$ cat config.mk
export PLATFORM = ihp-sg13g2
export DESIGN_NAME = deserializer_to
export DESIGN_NICKNAME = d
export VERILOG_FILES = /design/src/rtl/deser_pkg.sv /design/src/rtl/deser_sync_fsm.sv /design/src/rtl/deserializer_to.sv
export SDC_FILE = /design/constraint.sdc
export NUM_CORES = 1
export LEC_CHECK = 0
export ABC_AREA = 1
export BUFFER_PORTS_ARGS = -buffer_cell sg13g2_buf_1
export CORE_MARGIN = 22
export CORE_UTILIZATION = 50
export DETAILED_ROUTE_END_ITERATION = 10
export PLACE_DENSITY = 0.82
export SLEW_MARGIN = 10
export SYNTH_ARGS = -nofsm -noshare
export SYNTH_HDL_FRONTEND = slang
export SYNTH_SLANG_ARGS = --single-unit
$ cat constraint.sdc
create_clock -name clk -period 1.2 [get_ports clk]
set_clock_uncertainty 0.2 [all_clocks]
set_input_delay 0.06 -clock clk [delete_from_list [all_inputs] [get_ports clk]]
set_output_delay 0.06 -clock clk [all_outputs]
set_load 0.02 [all_outputs]
$ cat src/rtl/deser_pkg.sv
// Shared definitions for the receive-side deserializer.
//   deser_state_e     : alignment state (HUNT, CONFIRM, LOCKED)
//   SYNC_WORD_DEFAULT : alignment pattern, also used by the transmit-side sync inserter
package deser_pkg;

  typedef enum logic [1:0] {
    HUNT    = 2'd0,
    CONFIRM = 2'd1,
    LOCKED  = 2'd2
  } deser_state_e;

  localparam logic [15:0] SYNC_WORD_DEFAULT = 16'hF0A5;

endpackage

$ cat src/rtl/deser_sync_fsm.sv
// Word-alignment state machine for deserializer_to.
// Tracks the consecutive-sync-word count needed to declare lock and a watchdog counting
// non-sync words while locked.
// Ports:
//   clk        : bit clock
//   reset      : asynchronous, active-high
//   wc_i       : word-completion edge (bit counter at WIDTH-1)
//   match_i    : the word completing on this edge equals the sync word
//   realign_i  : force return to HUNT (highest priority)
//   state_o    : current alignment state
//   lost_o     : registered 1-cycle pulse when the watchdog drops lock
module deser_sync_fsm
  import deser_pkg::*;
#(
  parameter int unsigned LOCK_CNT    = 3,
  parameter int unsigned SYNC_PERIOD = 8
) (
  input  logic         clk,
  input  logic         reset,
  input  logic         wc_i,
  input  logic         match_i,
  input  logic         realign_i,
  output deser_state_e state_o,
  output logic         lost_o
);

  localparam int unsigned GoodW = $clog2(LOCK_CNT + 1);
  localparam int unsigned WdW   = $clog2(SYNC_PERIOD + 1);

  localparam logic [GoodW-1:0] GoodLock = GoodW'(LOCK_CNT);
  localparam logic [WdW-1:0]   WdTrip   = WdW'(SYNC_PERIOD);

  deser_state_e     state_q, state_d;
  logic [GoodW-1:0] good_q, good_d;
  logic [WdW-1:0]   wd_q, wd_d;
  logic             lost_q, lost_d;

  always_comb begin
    state_d = state_q;
    good_d  = good_q;
    wd_d    = wd_q;
    lost_d  = 1'b0;
    if (realign_i) begin
      state_d = HUNT;
      good_d  = '0;
      wd_d    = '0;
    end else begin
      unique case (state_q)
        HUNT: begin
          // Any bit offset may match here; the top re-phases the bit counter.
          if (match_i) begin
            good_d = GoodW'(1);
            if (LOCK_CNT == 1) begin
              state_d = LOCKED;
              wd_d    = '0;
            end else begin
              state_d = CONFIRM;
            end
          end
        end
        CONFIRM: begin
          if (wc_i) begin
            if (match_i) begin
              good_d = good_q + 1'b1;
              if (good_q + 1'b1 == GoodLock) begin
                state_d = LOCKED;
                wd_d    = '0;
              end
            end else begin
              state_d = HUNT;
              good_d  = '0;
            end
          end
        end
        LOCKED: begin
          if (wc_i) begin
            if (match_i) begin
              wd_d = '0;
            end else if (wd_q + 1'b1 == WdTrip) begin
              state_d = HUNT;
              lost_d  = 1'b1;
              wd_d    = '0;
              good_d  = '0;
            end else begin
              wd_d = wd_q + 1'b1;
            end
          end
        end
        default: begin
          state_d = HUNT;
          good_d  = '0;
          wd_d    = '0;
        end
      endcase
    end
  end

  always_ff @(posedge clk or posedge reset) begin
    if (reset) begin
      state_q <= HUNT;
      good_q  <= '0;
      wd_q    <= '0;
      lost_q  <= 1'b0;
    end else begin
      state_q <= state_d;
      good_q  <= good_d;
      wd_q    <= wd_d;
      lost_q  <= lost_d;
    end
  end

  assign state_o = state_q;
  assign lost_o  = lost_q;

endmodule

$ cat src/rtl/deserializer_to.sv
// Receive-side 1:WIDTH deserializer. Shifts in one serial bit (MSB first) per clock, hunts for
// SYNC_WORD at any bit offset, confirms lock over LOCK_CNT consecutive aligned sync words, then
// emits aligned words with a 1-cycle valid strobe. A watchdog drops lock after SYNC_PERIOD
// consecutive non-sync words.
// Ports:
//   clk        : bit clock, one serial bit sampled per rising edge
//   reset      : asynchronous, active-high
//   data_i     : serial data bit
//   realign_i  : force return to HUNT on the next edge
//   data_o     : aligned word (registered)
//   valid_o    : 1-cycle strobe, data_o updated this cycle
//   sync_o     : qualifies valid_o, data_o equals SYNC_WORD
//   lock_o     : high while locked
//   lost_o     : 1-cycle pulse when the watchdog drops lock
module deserializer_to
  import deser_pkg::*;
#(
  parameter int unsigned      WIDTH       = 16,
  parameter int unsigned      LOGWIDTH    = 4,
  parameter logic [WIDTH-1:0] SYNC_WORD   = WIDTH'(SYNC_WORD_DEFAULT),
  parameter int unsigned      LOCK_CNT    = 3,
  parameter int unsigned      SYNC_PERIOD = 8
) (
  input  logic             clk,
  input  logic             reset,
  input  logic             data_i,
  input  logic             realign_i,
  output logic [WIDTH-1:0] data_o,
  output logic             valid_o,
  output logic             sync_o,
  output logic             lock_o,
  output logic             lost_o
);

  // Only the low WIDTH-1 bits of the shift history are ever read: the word under test is
  // always {history, data_i}, so the oldest bit would be discarded before use.
  logic [WIDTH-2:0]    sr_q, sr_d;
  logic [LOGWIDTH-1:0] cnt_q, cnt_d;
  logic [WIDTH-1:0]    data_q, data_d;
  logic                valid_q, valid_d;
  logic                sync_q, sync_d;

  logic [WIDTH-1:0] word_nx;
  logic             wc;
  logic             match;
  deser_state_e     state;

  assign word_nx = {sr_q, data_i};
  assign wc      = (cnt_q == LOGWIDTH'(WIDTH - 1));
  assign match   = (word_nx == SYNC_WORD);

  deser_sync_fsm #(
    .LOCK_CNT    (LOCK_CNT),
    .SYNC_PERIOD (SYNC_PERIOD)
  ) u_sync_fsm (
    .clk       (clk),
    .reset     (reset),
    .wc_i      (wc),
    .match_i   (match),
    .realign_i (realign_i),
    .state_o   (state),
    .lost_o    (lost_o)
  );

  always_comb begin
    sr_d    = word_nx[WIDTH-2:0];
    cnt_d   = wc ? '0 : cnt_q + 1'b1;
    data_d  = data_q;
    valid_d = 1'b0;
    sync_d  = 1'b0;

    // A sync hit while hunting re-phases the counter so the next word completes WIDTH edges on.
    if (realign_i || (state == HUNT && match)) begin
      cnt_d = '0;
    end

    if (state == LOCKED && wc && !realign_i) begin
      data_d  = word_nx;
      valid_d = 1'b1;
      sync_d  = match;
    end
  end

  always_ff @(posedge clk or posedge reset) begin
    if (reset) begin
      sr_q    <= '0;
      cnt_q   <= '0;
      data_q  <= '0;
      valid_q <= 1'b0;
      sync_q  <= 1'b0;
    end else begin
      sr_q    <= sr_d;
      cnt_q   <= cnt_d;
      data_q  <= data_d;
      valid_q <= valid_d;
      sync_q  <= sync_d;
    end
  end

  assign data_o  = data_q;
  assign valid_o = valid_q;
  assign sync_o  = sync_q;
  assign lock_o  = (state == LOCKED);

endmodule
* Yosys cells after proc, flatten, opt, wreduce, memory -nomap -nowiden
Cells that the tools add are included.
** Cells by class
- $add $sub $neg :: 3
- Equality and inequality tests :: 15
- Muxes and demuxes :: 30
- Reductions and logical operators :: 9
** Operators by type and width (count)
- 2-to-1 mux 4 bit :: 9
- 2-to-1 mux 2 bit :: 11
- equality test 16 bit, second input constant :: 1
- inequality test 3 bit, second input constant :: 4
- one-hot mux 2 bit (3 select lines) :: 2
- one-hot mux 4 bit (3 select lines) :: 1
- AND reduction 5 bit :: 2
- inequality test 3 x 2 -> 1 bit, second input constant :: 3
- adder 4 x 1 -> 4 bit, second input constant :: 2
- equality test 4 bit, second input constant :: 2
- 2-to-1 mux 1 bit :: 7
- AND reduction 6 bit :: 1
- equality test 2 bit, second input constant :: 2
- inequality test 4 x 3 -> 1 bit, second input constant :: 1
- logical AND 1 bit :: 3
- adder 2 x 1 -> 2 bit, second input constant :: 1
- equality test 2 x 1 -> 1 bit, second input constant :: 1
- logical NOT 2 bit :: 1
- inequality test 2 bit, second input constant :: 1
- logical NOT 1 bit :: 1
- logical OR 1 bit :: 1
** Storage, ports and cells
- Flip-flop bits (word level) :: 46
- Input bits :: 4
- Output and inout bits :: 20
- Logic and storage cells :: 66

* Logic depth before layout (Yosys ltp)
Gate-level depths: netlist of run 1.
- Depth after elaboration :: 7
- Depth in mapped cells :: 10
- Mapped depth without buffers :: 10

* Modules after synthesis
A second synthesis of run 1 with hierarchy kept.
** Second synthesis, totals
- Cells, all modules :: 197
- Area total of the unflattened synthesis :: 3481.8 µm²
** Modules (own cells, without submodules)
- deserializer_to :: instances 1, cells each 130, area each 2531.1 µm², seq. area each 1812.6 µm²
- deser_sync_fsm :: instances 1, cells each 67, area each 950.7 µm², seq. area each 440.9 µm²

* Worst setup path after synthesis of run 1
OpenSTA, ideal clock, no wires.
- Kind :: reg-to-reg
- Start :: register sr_q[1]
- End :: register u_sync_fsm.wd_q[1]
- Library setup time :: 0.118 ns
- Arrival :: 0.824 ns
- Required time :: 0.882 ns
- Slack :: 0.058 ns
- Cell stages (with the launch flop) :: 10
- Buffers on the path :: 0
- Clock period less this slack :: 1.142 ns
- Cell sequence :: dfrbpq_1 inv_4 nor2_2 nand2_2 nor2_2 nand2_2 nand2_1 nor2b_2 nor2b_1 nor2_1
** Between the ends
- Longest elaborated chain between the ends :: 5
- Elaborated cells on any way between the ends :: 7
- Classes of those cells :: 2 x eq/ne; 4 x mux; 1 x reduce/logical
** RTL lines
- from (decl) :: line deserializer_to.sv:37 : logic [WIDTH-2:0] sr_q, sr_d;
- from (signal assigned) :: line deserializer_to.sv:92 : sr_q <= sr_d;
- equality test 16 bit (*) :: line deserializer_to.sv:50 : assign match = (word_nx == SYNC_WORD);
- 2-to-1 mux 4 bit :: line deser_sync_fsm.sv:77 : if (match_i) begin
- 2-to-1 mux 4 bit :: line deser_sync_fsm.sv:76 : if (wc_i) begin
- one-hot mux 4 bit (3 select lines) :: line deser_sync_fsm.sv:48 : unique case (state_q)
- 2-to-1 mux 4 bit :: line deser_sync_fsm.sv:43 : if (realign_i) begin
- to (signal assigned) :: line deser_sync_fsm.sv:107 : wd_q <= wd_d;
- to (decl) :: line deser_sync_fsm.sv:35 : logic [WdW-1:0] wd_q, wd_d;
Every way passes the cells marked *; elsewhere a longest branch is shown, timed or not. The select of a mux whose other input is x is not followed.
A chain may end at the register's enable or synchronous reset.

* Worst setup path after layout of run 1
- Start :: register sr_q[7]
- End :: register u_sync_fsm.wd_q[1]
The elaborated chain is that of the path after synthesis.

==> impl_metrics.prom, run 1 <==
# TYPE chip_impl_metric gauge
chip_impl_info{name="outcome",value="complete, but fails checks"} 1
chip_impl_info{name="failed_checks",value="setup timing"} 1
chip_impl_metric{name="multi_input_area",unit="mm²"} 0.00101
chip_impl_metric{name="power.ir.vdd_worst",unit="mV"} 5.25
chip_impl_metric{name="route.detailed.drc",unit=""} 0
chip_impl_info{name="criticalPathCategory",value="flip-flop to flip-flop"} 1
chip_impl_metric{name="finalSetupViolations",unit=""} 22
chip_impl_metric{name="antenna_found_initial",unit=""} 0
chip_impl_metric{name="layout.core_utilization",unit="%"} 63.9
chip_impl_info{name="worst_setup_path_start_kind",value="flip-flop"} 1
chip_impl_metric{name="maximum_number_of_pins_on_one_net_before_global_route_repair",unit=""} 9
chip_impl_metric{name="io_buffer_count",unit=""} 23
chip_impl_metric{name="finalNonFillerCells",unit=""} 238
chip_impl_metric{name="finalCriticalPeriod",unit="ns"} 1.25
chip_impl_metric{name="final_layout_size_suffix_gt1_share",unit="%"} 30.7
chip_impl_metric{name="synth_area",unit="mm²"} 0.00340
chip_impl_metric{name="mappedNetlistNets",unit=""} 167
chip_impl_metric{name="gr-usage-all-layers",unit="%"} 4.51
chip_impl_metric{name="tapcell.inserted",unit=""} 0
chip_impl_metric{name="placedCellCount",unit=""} 206
chip_impl_metric{name="layout.cell_area.non_filler",unit="mm²"} 0.00417
chip_impl_metric{name="synth-seq-area-share",unit="%"} 66.3
chip_impl_metric{name="clock_path_buffers",unit=""} 2
chip_impl_metric{name="antennaDiodeCount",unit=""} 0
chip_impl_metric{name="via_count_of_the_first_global_routing_pass",unit=""} 1333
chip_impl_metric{name="cts_buffers",unit=""} 9
chip_impl_info{name="critical_path_cell_with_the_highest_stage_delay",value="dfrbpq_1"} 1
chip_impl_metric{name="cp_peak_stage_delay",unit="ns"} 0.20
chip_impl_metric{name="die_width",unit="µm"} 126
chip_impl_metric{name="final.period_utilization",unit="%"} 105
chip_impl_metric{name="pwr_density_cell",unit="mW/mm²"} 803
chip_impl_metric{name="cp_data_required_time",unit="ns"} 1.12
chip_impl_metric{name="max_slew.worst_pin.slew",unit="ns"} 0.239
chip_impl_metric{name="number_of_warnings_issued_by_yosys",unit=""} 1
chip_impl_metric{name="reg2reg_setup_slack",unit="ns"} -0.05
chip_impl_metric{name="avgRoutedWirePerCell",unit="µm"} 22.1
chip_impl_metric{name="drt_iter0_markers",unit=""} 57
chip_impl_metric{name="final_hold_viol_count",unit=""} 0
chip_impl_metric{name="core_area",unit="mm²"} 0.00652
chip_impl_metric{name="finalSetupTns",unit="ns"} -0.792
chip_impl_metric{name="h_tree_level_count",unit=""} 3
chip_impl_info{name="worst_min_delay_path_category",value="flip-flop to flip-flop"} 1
chip_impl_info{name="tritoncts",value="built"} 1
chip_impl_metric{name="register_area",unit="mm²"} 0.00228
chip_impl_metric{name="combinationalPowerShare",unit="%"} 14.2
chip_impl_metric{name="timing.slew.headroom",unit="%"} 90.5
chip_impl_metric{name="power.switching_fraction",unit="%"} 19.8
chip_impl_metric{name="max_cap_violations",unit=""} 0
chip_impl_metric{name="drtAntennaViolNets",unit=""} 0
chip_impl_info{name="rsz0062_at_grt",value="true"} 1
chip_impl_metric{name="fin_hold_ws",unit="ns"} 0.0208
chip_impl_metric{name="clk_transition_reported_paths",unit="ns"} 0.05
chip_impl_metric{name="floorplan.die_area",unit="mm²"} 0.0160
chip_impl_metric{name="drt-total-wl",unit="µm"} 5270
chip_impl_metric{name="grt_first_pass_wirelength",unit="µm"} 7990
chip_impl_info{name="worst_setup_path_end_kind",value="flip-flop"} 1
chip_impl_metric{name="worstPathArrival",unit="ns"} 1.17
chip_impl_info{name="crit_path_cell_trace",value="nor2_2 -> nand2_2 -> nor2_2 -> nand2_2 -> nand2_1 -> nor2b_2 -> nor2b_2 -> nor2_2"} 1
chip_impl_metric{name="pin_count",unit=""} 24
chip_impl_metric{name="ys_ff_latch",unit=""} 46
chip_impl_info{name="cell_mode_on_critical_path",value="nor2_2"} 1
chip_impl_metric{name="place_area",unit="mm²"} 0.00372
chip_impl_metric{name="cell_internal_pwr",unit="mW"} 2.68
chip_impl_metric{name="dr_total_vias",unit=""} 1285
chip_impl_info{name="synthFlopType",value="dfrbpq_1"} 1
chip_impl_metric{name="fmax",unit="GHz"} 0.797
chip_impl_metric{name="initial_core_util",unit="%"} 52.1
chip_impl_metric{name="drt_pre_antenna_iters",unit=""} 4
chip_impl_metric{name="dp.final_hpwl",unit="µm"} 3660
chip_impl_info{name="cts-root-buf",value="buf_4"} 1
chip_impl_metric{name="layout-area-overhead-vs-synth",unit="%"} 22.6
chip_impl_metric{name="layout_setup_ws",unit="ns"} -0.0550
chip_impl_metric{name="fillCellCount",unit=""} 305
chip_impl_metric{name="nNetsFinal",unit=""} 242
chip_impl_metric{name="post_synthesis_mean_instance_area",unit="µm²"} 20.8
chip_impl_metric{name="clkLatencyLatePin",unit="ns"} 0.23
chip_impl_metric{name="globalplace.congestion",unit=""} 0.483
chip_impl_metric{name="post_drt_via_cell_ratio",unit=""} 5.40
chip_impl_metric{name="p_sw",unit="µW"} 663
chip_impl_metric{name="pins_over_their_fanout_limit",unit=""} 0
chip_impl_metric{name="clockPowerShare",unit="%"} 17.8
chip_impl_metric{name="cellLeakagePower",unit="nW"} 176
chip_impl_metric{name="finalMaxSlewViolations",unit=""} 0
chip_impl_metric{name="post_synth_inst_count",unit=""} 163
chip_impl_metric{name="crit_fanout",unit=""} 7
chip_impl_metric{name="synth_cell_type_count",unit=""} 22
chip_impl_info{name="layout_commonest_cell",value="buf_1"} 1
chip_impl_info{name="final_cell_mix",value="49 x buf_1, 34 x dfrbpq_1, 16 x inv_1, 14 x nor2_1"} 1
chip_impl_metric{name="core.rowCount",unit=""} 21
chip_impl_metric{name="sequential_cell_fraction_of_total_power",unit="%"} 67.9
chip_impl_metric{name="gr-total-overflow",unit=""} 0
chip_impl_metric{name="die-height",unit="µm"} 126
chip_impl_metric{name="numClockSinks",unit=""} 46
==> sequential cells by signal, summed over array words and instances (netlist names), 2 cells and up <==
register	flops
u_sync_fsm.good_q	2
cnt_q	4
u_sync_fsm.wd_q	4
data_o	16
sr_q	15
u_sync_fsm.state_o	2
==> layout make-up <==
type | instances | area share (%)
Clock buffer | 9 | 3.14
Clock inverter | 2 | 0.261
Inverter | 21 | 3.40
Multi-Input combinational cell | 94 | 24.3
Sequential cell | 46 | 54.6
Timing Repair Buffer | 66 | 14.3
==> metal layers <==
metal	track usage [%]	wire length (µm)	part of all wire [%]	vias up
Metal4	0	76	1.4	0
Metal1	-	-	-	705
Metal2	11.8	3100	59	564
Metal3	6.82	2090	40	16
Metal5	0	0	0	-
==> worst paths after layout <==
check	startpoint	depth (start not counted)	to
min reg2reg	sr_q[4]$_DFF_PP0_	0	sr_q[5]$_DFF_PP0_
min	sr_q[4]$_DFF_PP0_	0	sr_q[5]$_DFF_PP0_
max reg2reg	sr_q[7]$_DFF_PP0_	8	u_sync_fsm.wd_q[1]$_DFFE_PP0P_
max in group asynchronous	reset	5	u_sync_fsm.good_q[1]$_DFFE_PP0P_
min in group asynchronous	reset	3	sr_q[0]$_DFF_PP0_
max	sr_q[7]$_DFF_PP0_	8	u_sync_fsm.wd_q[1]$_DFFE_PP0P_
==> synthesized netlist by cell type (2+ instances only) <==
library cell  instances  area [µm²]
a21oi_1              10        90.7
dfrbpq_1             46        2250
inv_1                16        87.1
inv_2                 2        14.5
inv_4                 3        32.7
mux2_1               12         218
nand2_1              12        87.1
nand2_2              10         109
nand3_1               4        36.3
nor2_1               17         123
nor2_2                9        98.0
nor2b_1               2        18.1
nor2b_2               2        25.4
nor3_1                4        36.3
o21ai_1               7        63.5
==> cells by family after synthesis <==
logic type | after synthesis | share of synthesized area (%)
AOI/OAI and AO/OA | 18 | 4.97
DFF | 46 | 66.3
muxes | 12 | 6.41
buffers and inverters | 23 | 5.07
xor gates and xnor gates | 1 | 0.427
and+or+nand+nor | 63 | 16.8
==> timing repair <==
item                                    CTS  global route
resized for setup                         8            24
setup buffers                             7            11
endpoints found under the hold margin    17             0
pin swaps                                 6            10
hold buffers                              4             0
endpoints found under the setup margin   11            29
==> power groups by stage <==
stage	registers, mW	clock network [mW]	logic [mW]
floorplan	2.27	0	0.250
global placement	2.27	0	0.347
detailed placement	2.28	0	0.368
CTS	2.26	0.609	0.399
global route	2.28	0.655	0.528
finish	2.27	0.596	0.476
==> through the flow <==
| stage | setup slack [ns] | power [mW] |
|---|---|---|
| floorplan | 0.0580 | 2.52 |
| global placement | -0.00813 | 2.62 |
| detailed placement | -0.0640 | 2.64 |
| CTS | -0.00612 | 3.27 |
| global route | -0.120 | 3.47 |
| finish | -0.0550 | 3.35 |
==> worst max-delay path, delay by kind of cell (launching register included) <==
| family | cells | cell delay, ns |
|---|---|---|
| flip-flops | 1 | 0.20 |
| AND/OR/NAND/NOR | 8 | 0.74 |
Note: power is estimated with default switching activity, not from simulation.
==> run 2: changes to the inputs <==
--- a/config.mk
+++ b/config.mk
@@ -11,6 +11,7 @@
 export CORE_UTILIZATION = 50
 export DETAILED_ROUTE_END_ITERATION = 10
 export PLACE_DENSITY = 0.82
+export RECOVER_POWER = 50
 export SLEW_MARGIN = 10
 export SYNTH_ARGS = -nofsm -noshare
 export SYNTH_HDL_FRONTEND = slang
==> impl_metrics.prom, run 2 (synthesized netlist as in run 1, its figures left out) <==
# TYPE chip_impl_metric gauge
chip_impl_info{name="outcome",value="complete, but fails checks"} 1
chip_impl_info{name="failed_checks",value="setup timing"} 1
chip_impl_metric{name="drt_iter0_markers",unit=""} 66
chip_impl_metric{name="antennaDiodeCount",unit=""} 0
chip_impl_metric{name="drt_pre_antenna_iters",unit=""} 4
chip_impl_metric{name="tapcell.inserted",unit=""} 0
chip_impl_info{name="critical_path_cell_with_the_highest_stage_delay",value="dfrbpq_1"} 1
chip_impl_metric{name="die-height",unit="µm"} 126
chip_impl_metric{name="finalMaxSlewViolations",unit=""} 0
chip_impl_metric{name="layout-area-overhead-vs-synth",unit="%"} 22.4
chip_impl_metric{name="layout_setup_ws",unit="ns"} -0.0612
chip_impl_metric{name="core_area",unit="mm²"} 0.00652
chip_impl_metric{name="antenna_found_initial",unit=""} 0
chip_impl_metric{name="worstPathArrival",unit="ns"} 1.18
chip_impl_metric{name="dr_total_vias",unit=""} 1283
chip_impl_metric{name="cts_buffers",unit=""} 9
chip_impl_metric{name="die_width",unit="µm"} 126
chip_impl_metric{name="via_count_of_the_first_global_routing_pass",unit=""} 1333
chip_impl_metric{name="finalSetupViolations",unit=""} 22
chip_impl_metric{name="fin_hold_ws",unit="ns"} 0.0213
chip_impl_metric{name="drt-total-wl",unit="µm"} 5270
chip_impl_metric{name="layout.cell_area.non_filler",unit="mm²"} 0.00416
chip_impl_info{name="worst_setup_path_start_kind",value="flip-flop"} 1
chip_impl_metric{name="pins_over_their_fanout_limit",unit=""} 0
chip_impl_info{name="cts-root-buf",value="buf_4"} 1
chip_impl_metric{name="finalCriticalPeriod",unit="ns"} 1.26
chip_impl_info{name="min-delay-start",value="sr_q[4]$_DFF_PP0_"} 1
chip_impl_metric{name="clock_path_buffers",unit=""} 2
chip_impl_info{name="worst_min_delay_path_category",value="flip-flop to flip-flop"} 1
chip_impl_metric{name="reg2reg_setup_slack",unit="ns"} -0.06
chip_impl_metric{name="floorplan.die_area",unit="mm²"} 0.0160
chip_impl_metric{name="layout.core_utilization",unit="%"} 63.8
chip_impl_metric{name="pin_count",unit=""} 24
chip_impl_metric{name="clk_transition_reported_paths",unit="ns"} 0.05
chip_impl_metric{name="initial_core_util",unit="%"} 52.1
chip_impl_metric{name="final_hold_viol_count",unit=""} 0
chip_impl_metric{name="dp.final_hpwl",unit="µm"} 3660
chip_impl_metric{name="h_tree_level_count",unit=""} 3
chip_impl_metric{name="timing.slew.headroom",unit="%"} 90.5
chip_impl_metric{name="finalNonFillerCells",unit=""} 238
chip_impl_info{name="critical_path.reg2reg.endpoint",value="u_sync_fsm.wd_q[1]$_DFFE_PP0P_"} 1
chip_impl_metric{name="final_layout_size_suffix_gt1_share",unit="%"} 28.6
chip_impl_metric{name="numClockSinks",unit=""} 46
chip_impl_metric{name="fmax",unit="GHz"} 0.793
chip_impl_metric{name="avgRoutedWirePerCell",unit="µm"} 22.1
chip_impl_metric{name="final.period_utilization",unit="%"} 105
chip_impl_metric{name="pwr_density_cell",unit="mW/mm²"} 804
chip_impl_metric{name="clkLatencyLatePin",unit="ns"} 0.23
chip_impl_info{name="criticalPathCategory",value="flip-flop to flip-flop"} 1
chip_impl_metric{name="grt_first_pass_wirelength",unit="µm"} 7990
chip_impl_metric{name="placedCellCount",unit=""} 206
chip_impl_info{name="crit_path_cell_trace",value="nand2_2 -> inv_1 -> nand2_2 -> nor2_2 -> nand2_2 -> nand2_1 -> nor2b_2 -> nor2b_2 -> nor2_2"} 1
chip_impl_info{name="rsz0062_at_grt",value="true"} 1
chip_impl_metric{name="core.rowCount",unit=""} 21
chip_impl_info{name="r2r_start",value="sr_q[11]$_DFF_PP0_"} 1
chip_impl_metric{name="gr-total-overflow",unit=""} 0
chip_impl_metric{name="drtAntennaViolNets",unit=""} 0
chip_impl_metric{name="hold_path_depth",unit=""} 0
chip_impl_metric{name="io_buffer_count",unit=""} 23
chip_impl_info{name="cell_mode_on_critical_path",value="nand2_2"} 1
chip_impl_metric{name="gr-usage-all-layers",unit="%"} 4.51
chip_impl_metric{name="fillCellCount",unit=""} 310
chip_impl_metric{name="max_cap_violations",unit=""} 0
chip_impl_metric{name="largest_reg_flops",unit=""} 16
chip_impl_metric{name="place_area",unit="mm²"} 0.00372
chip_impl_metric{name="nNetsFinal",unit=""} 242
chip_impl_metric{name="power.ir.vdd_worst",unit="mV"} 5.26
chip_impl_metric{name="post_drt_via_cell_ratio",unit=""} 5.39
chip_impl_metric{name="cp_peak_stage_delay",unit="ns"} 0.21
chip_impl_info{name="crit_family",value="simple AND/OR/NAND/NOR gates"} 1
chip_impl_metric{name="route.detailed.drc",unit=""} 0
chip_impl_metric{name="crit_fanout",unit=""} 7
chip_impl_metric{name="cellLeakagePower",unit="nW"} 176
chip_impl_metric{name="worstRegToRegCells",unit=""} 9
chip_impl_info{name="layout_commonest_cell",value="buf_1"} 1
chip_impl_metric{name="max_slew.worst_pin.slew",unit="ns"} 0.239
chip_impl_info{name="worst_setup_path_end_kind",value="flip-flop"} 1
chip_impl_metric{name="cp_data_required_time",unit="ns"} 1.12
chip_impl_info{name="tritoncts",value="built"} 1
chip_impl_metric{name="maximum_number_of_pins_on_one_net_before_global_route_repair",unit=""} 9
chip_impl_info{name="hold_end",value="sr_q[5]$_DFF_PP0_"} 1
chip_impl_metric{name="cp.buffers_inverters",unit=""} 1
chip_impl_info{name="final_cell_mix",value="49 x buf_1, 39 x dfrbpq_1, 16 x inv_1, 14 x nor2_1"} 1
chip_impl_metric{name="globalplace.congestion",unit=""} 0.483
chip_impl_metric{name="post-layout-total-power",unit="mW"} 3.34
## run 2: changes by cell type in the layout (fill, tap and decap cells not counted)
cell,previous run,this run
dfrbpq_2,12,7
dfrbpq_1,34,39
## run 2: how the worst max path moves through the flow
stage | startpoint | to | slack, ns | depth (start not counted)
4_1_cts | sr_q[1]$_DFF_PP0_ | u_sync_fsm.state_o[0]$_DFFE_PP0P_ | -0.006 | 10
6_report | sr_q[11]$_DFF_PP0_ | u_sync_fsm.wd_q[1]$_DFFE_PP0P_ | -0.06 | 9
2_1_floorplan | sr_q[1]$_DFF_PP0_ | u_sync_fsm.wd_q[1]$_DFFE_PP0P_ | 0.06 | 9
3_5_place_dp | sr_q[1]$_DFF_PP0_ | u_sync_fsm.state_o[0]$_DFFE_PP0P_ | -0.06 | 10
3_3_place_gp | sr_q[1]$_DFF_PP0_ | u_sync_fsm.state_o[0]$_DFFE_PP0P_ | -0.008 | 10
5_1_grt | sr_q[11]$_DFF_PP0_ | u_sync_fsm.state_o[0]$_DFFE_PP0P_ | -0.13 | 10
## run 2: power by group
group	switching (mW)	internal (mW)
combinational	0.278	0.198
sequential	0.0687	2.20
clock	0.316	0.280
total	0.663	2.68
## run 2: per-stage QoR
step / TNS (ns) / setup WS, ns
5_1_grt: -2.14 / -0.126
3_3_place_gp: -0.00838 / -0.00813
6_report: -0.843 / -0.0612
3_5_place_dp: -0.318 / -0.0640
2_1_floorplan: 0 / 0.0580
4_1_cts: -0.0115 / -0.00612
## run 2: per-layer routing
metal	wire length [µm]	share of wire, %	global-route usage (%)
Metal2	3120	59	11.8
Metal4	47	0.89	0
Metal5	0	0	0
Metal3	2100	40	6.82
## run 2: final cells by class
type | count | area (µm²) | area share (%)
multi-input cells | 94 | 1010 | 24.3
clock inverters | 2 | 10.9 | 0.262
flip-flops and latches | 46 | 2270 | 54.5
clock buffers | 9 | 131 | 3.14
repair buffers | 66 | 597 | 14.4
inverters | 21 | 142 | 3.40
## run 2: timing repair
item / in CTS / in global routing
setup buffers: 7 / 11
hold buffers: 4 / 0
setup endpoints to repair: 11 / 29
gates resized for setup: 8 / 24
pin swaps: 6 / 10
endpoints found under the hold margin: 17 / 0
==> run 3: changes to the inputs <==
--- a/config.mk
+++ b/config.mk
@@ -6,12 +6,14 @@
 export NUM_CORES = 1
 export LEC_CHECK = 0
 export ABC_AREA = 1
+export ABC_CLOCK_PERIOD_IN_PS = 1200
 export BUFFER_PORTS_ARGS = -buffer_cell sg13g2_buf_1
 export CORE_MARGIN = 22
 export CORE_UTILIZATION = 50
 export DETAILED_ROUTE_END_ITERATION = 10
 export PLACE_DENSITY = 0.82
 export RECOVER_POWER = 50
+export SETUP_SLACK_MARGIN = 0.02
 export SLEW_MARGIN = 10
 export SYNTH_ARGS = -nofsm -noshare
 export SYNTH_HDL_FRONTEND = slang
==> impl_metrics.prom, run 3 (synthesized netlist as in run 1, its figures left out) <==
# TYPE chip_impl_metric gauge
chip_impl_metric{name="drt_iter0_markers",unit=""} 42
chip_impl_metric{name="clkLatencyLatePin",unit="ns"} 0.23
chip_impl_metric{name="power.ir.vdd_worst",unit="mV"} 4.34
chip_impl_metric{name="max_cap_violations",unit=""} 0
chip_impl_info{name="criticalPathCategory",value="flip-flop to flip-flop"} 1
chip_impl_metric{name="gr-usage-all-layers",unit="%"} 4.64
chip_impl_info{name="worst_setup_path_start_kind",value="flip-flop"} 1
chip_impl_info{name="highest_layer",value="Metal4"} 1
chip_impl_metric{name="grt_first_pass_wirelength",unit="µm"} 8230
chip_impl_metric{name="worst_setup_timing_slack_at_the_placement_stage",unit="ns"} -0.0640
chip_impl_metric{name="max_slew.worst_pin.slew",unit="ns"} 0.227
chip_impl_metric{name="wl_metal3",unit="µm"} 2080
chip_impl_metric{name="antennaDiodeCount",unit=""} 0
chip_impl_metric{name="clock_path_buffers",unit=""} 2
chip_impl_metric{name="antenna_found_initial",unit=""} 0
chip_impl_metric{name="pin_count",unit=""} 24
chip_impl_metric{name="drtAntennaViolNets",unit=""} 0
chip_impl_info{name="layout_commonest_cell",value="buf_1"} 1
chip_impl_metric{name="fmax",unit="GHz"} 0.807
chip_impl_metric{name="pins_over_their_fanout_limit",unit=""} 0
chip_impl_metric{name="hold_path_depth",unit=""} 0
chip_impl_metric{name="drt_pre_antenna_iters",unit=""} 4
chip_impl_metric{name="cts_buffers",unit=""} 9
chip_impl_info{name="r2r_start",value="cnt_q[0]$_DFF_PP0_"} 1
chip_impl_metric{name="placedCellCount",unit=""} 206
chip_impl_info{name="worst_min_delay_path_category",value="flip-flop to flip-flop"} 1
chip_impl_metric{name="post_drt_via_cell_ratio",unit=""} 5.34
chip_impl_metric{name="numClockSinks",unit=""} 46
chip_impl_metric{name="floorplan.die_area",unit="mm²"} 0.0160
chip_impl_metric{name="route.detailed.drc",unit=""} 0
chip_impl_metric{name="crit_fanout",unit=""} 7
chip_impl_metric{name="finalSetupViolations",unit=""} 4
chip_impl_metric{name="pwr_density_cell",unit="mW/mm²"} 803
chip_impl_metric{name="initial_core_util",unit="%"} 52.1
chip_impl_metric{name="metal4_wirelength",unit="µm"} 59
chip_impl_info{name="min-delay-start",value="sr_q[4]$_DFF_PP0_"} 1
chip_impl_info{name="failed_checks",value="setup timing"} 1
chip_impl_metric{name="finalMaxSlewViolations",unit=""} 0
chip_impl_metric{name="core.rowCount",unit=""} 21
chip_impl_metric{name="avgRoutedWirePerCell",unit="µm"} 21.4
chip_impl_info{name="final_cell_mix",value="54 x buf_1, 39 x dfrbpq_1, 17 x inv_1, 13 x nor2_2, 13 x nor2_1"} 1
chip_impl_info{name="crit_path_cell_trace",value="nand2_2 -> nor2b_2 -> nand2_2 -> o21ai_1 -> nand3_1 -> nor2b_2 -> nor2b_2 -> nor2_2"} 1
chip_impl_metric{name="dr_total_vias",unit=""} 1282
chip_impl_metric{name="timing.slew.headroom",unit="%"} 91.0
chip_impl_metric{name="tapcell.inserted",unit=""} 0
chip_impl_metric{name="fin_hold_ws",unit="ns"} 0.0210
chip_impl_metric{name="io_buffer_count",unit=""} 23
chip_impl_info{name="critical_path.reg2reg.endpoint",value="u_sync_fsm.wd_q[1]$_DFFE_PP0P_"} 1
chip_impl_info{name="hold_end",value="sr_q[5]$_DFF_PP0_"} 1
chip_impl_metric{name="h_tree_level_count",unit=""} 3
chip_impl_metric{name="largest_reg_flops",unit=""} 16
chip_impl_info{name="cell_mode_on_critical_path",value="nor2b_2"} 1
chip_impl_metric{name="worstRegToRegCells",unit=""} 8
chip_impl_metric{name="die_width",unit="µm"} 126
chip_impl_info{name="cts-root-buf",value="buf_4"} 1
chip_impl_metric{name="maximum_number_of_pins_on_one_net_before_global_route_repair",unit=""} 9
chip_impl_metric{name="gr-total-overflow",unit=""} 0
chip_impl_metric{name="reg2reg_setup_slack",unit="ns"} -0.04
chip_impl_metric{name="cp_peak_stage_delay",unit="ns"} 0.20
chip_impl_metric{name="finalSetupTns",unit="ns"} -0.0549
chip_impl_metric{name="dp.final_hpwl",unit="µm"} 3660
chip_impl_info{name="worst_setup_path_end_kind",value="flip-flop"} 1
chip_impl_metric{name="finalNonFillerCells",unit=""} 240
chip_impl_info{name="tritoncts",value="built"} 1
chip_impl_metric{name="finalCriticalPeriod",unit="ns"} 1.24
chip_impl_metric{name="worstPathArrival",unit="ns"} 1.16
chip_impl_metric{name="wirelength_metal2",unit="µm"} 3010
chip_impl_info{name="outcome",value="complete, but fails checks"} 1
chip_impl_metric{name="final.period_utilization",unit="%"} 103
chip_impl_metric{name="drt-total-wl",unit="µm"} 5140
chip_impl_metric{name="globalplace.congestion",unit=""} 0.483
chip_impl_metric{name="layout-area-overhead-vs-synth",unit="%"} 22.0
chip_impl_metric{name="post-layout-total-power",unit="mW"} 3.33
chip_impl_metric{name="cellLeakagePower",unit="nW"} 172
chip_impl_metric{name="layout_setup_ws",unit="ns"} -0.0395
chip_impl_info{name="rsz0062_at_grt",value="true"} 1
chip_impl_metric{name="cp_data_required_time",unit="ns"} 1.12
chip_impl_metric{name="die-height",unit="µm"} 126
chip_impl_info{name="critical_path_cell_with_the_highest_stage_delay",value="dfrbpq_1"} 1
chip_impl_metric{name="clk_transition_reported_paths",unit="ns"} 0.05
chip_impl_metric{name="nNetsFinal",unit=""} 244
chip_impl_metric{name="via_count_of_the_first_global_routing_pass",unit=""} 1375
chip_impl_metric{name="final_layout_size_suffix_gt1_share",unit="%"} 28.3
chip_impl_metric{name="fillCellCount",unit=""} 325
chip_impl_metric{name="final_hold_viol_count",unit=""} 0
chip_impl_metric{name="core_area",unit="mm²"} 0.00652
## run 3: final cells by class
class                      instances  area [µm²]  share of cell area (%)
sequential                        46        2270                    54.7
multi-input combinational         94        1030                    24.9
timing repair buffer              68         568                    13.7
inverter                          21         136                    3.29
clock buffer                       9         131                    3.15
clock inverter                     2        10.9                   0.263
## run 3: power breakdown
group / internal, mW / switching, mW / total [mW]
sequential: 2.20 / 0.0686 / 2.27
clock: 0.280 / 0.314 / 0.594
combinational: 0.187 / 0.277 / 0.465
total: 2.67 / 0.660 / 3.33
## run 3: how the worst max path moves through the flow
stage	start	end	slack (ns)	cells after the start
floorplan	sr_q[1]$_DFF_PP0_	u_sync_fsm.wd_q[1]$_DFFE_PP0P_	0.06	9
global placement	sr_q[1]$_DFF_PP0_	u_sync_fsm.state_o[0]$_DFFE_PP0P_	-0.008	10
detailed placement	sr_q[1]$_DFF_PP0_	u_sync_fsm.state_o[0]$_DFFE_PP0P_	-0.06	10
CTS	sr_q[1]$_DFF_PP0_	u_sync_fsm.state_o[0]$_DFFE_PP0P_	-0.006	10
global route	cnt_q[1]$_DFF_PP0_	u_sync_fsm.wd_q[1]$_DFFE_PP0P_	-0.11	8
finish	cnt_q[0]$_DFF_PP0_	u_sync_fsm.wd_q[1]$_DFFE_PP0P_	-0.04	8
## run 3: through the flow
step / cell area [µm²] / utilization, %
4_1_cts: 4090 / 62.8
2_1_floorplan: 3400 / -
3_5_place_dp: 3720 / 57.1
3_3_place_gp: 3720 / 57.1
5_1_grt: 4140 / 63.6
6_report: 4140 / 63.6
## run 3: critical path, delay by kind of cell, from the launching register on
| kind | cells | cell delay, ns |
|---|---|---|
| flops | 1 | 0.20 |
| simple gates | 7 | 0.67 |
| compound gates | 1 | 0.06 |
## run 3: metal layers
layer	up-vias	track usage, %
Metal1	712	-
Metal2	560	12.2
Metal3	10	7.00
Metal4	0	0
Metal5	-	0
## run 3: repair_timing
item | 4_1_cts | 5_1_grt
resized for setup | 16 | 14
setup buffers | 18 | 4
hold buffers | 4 | 0
endpoints found under the hold margin | 17 | 0
cloned | 0 | 0
pin swaps | 11 | 6
endpoints found under the setup margin | 19 | 28
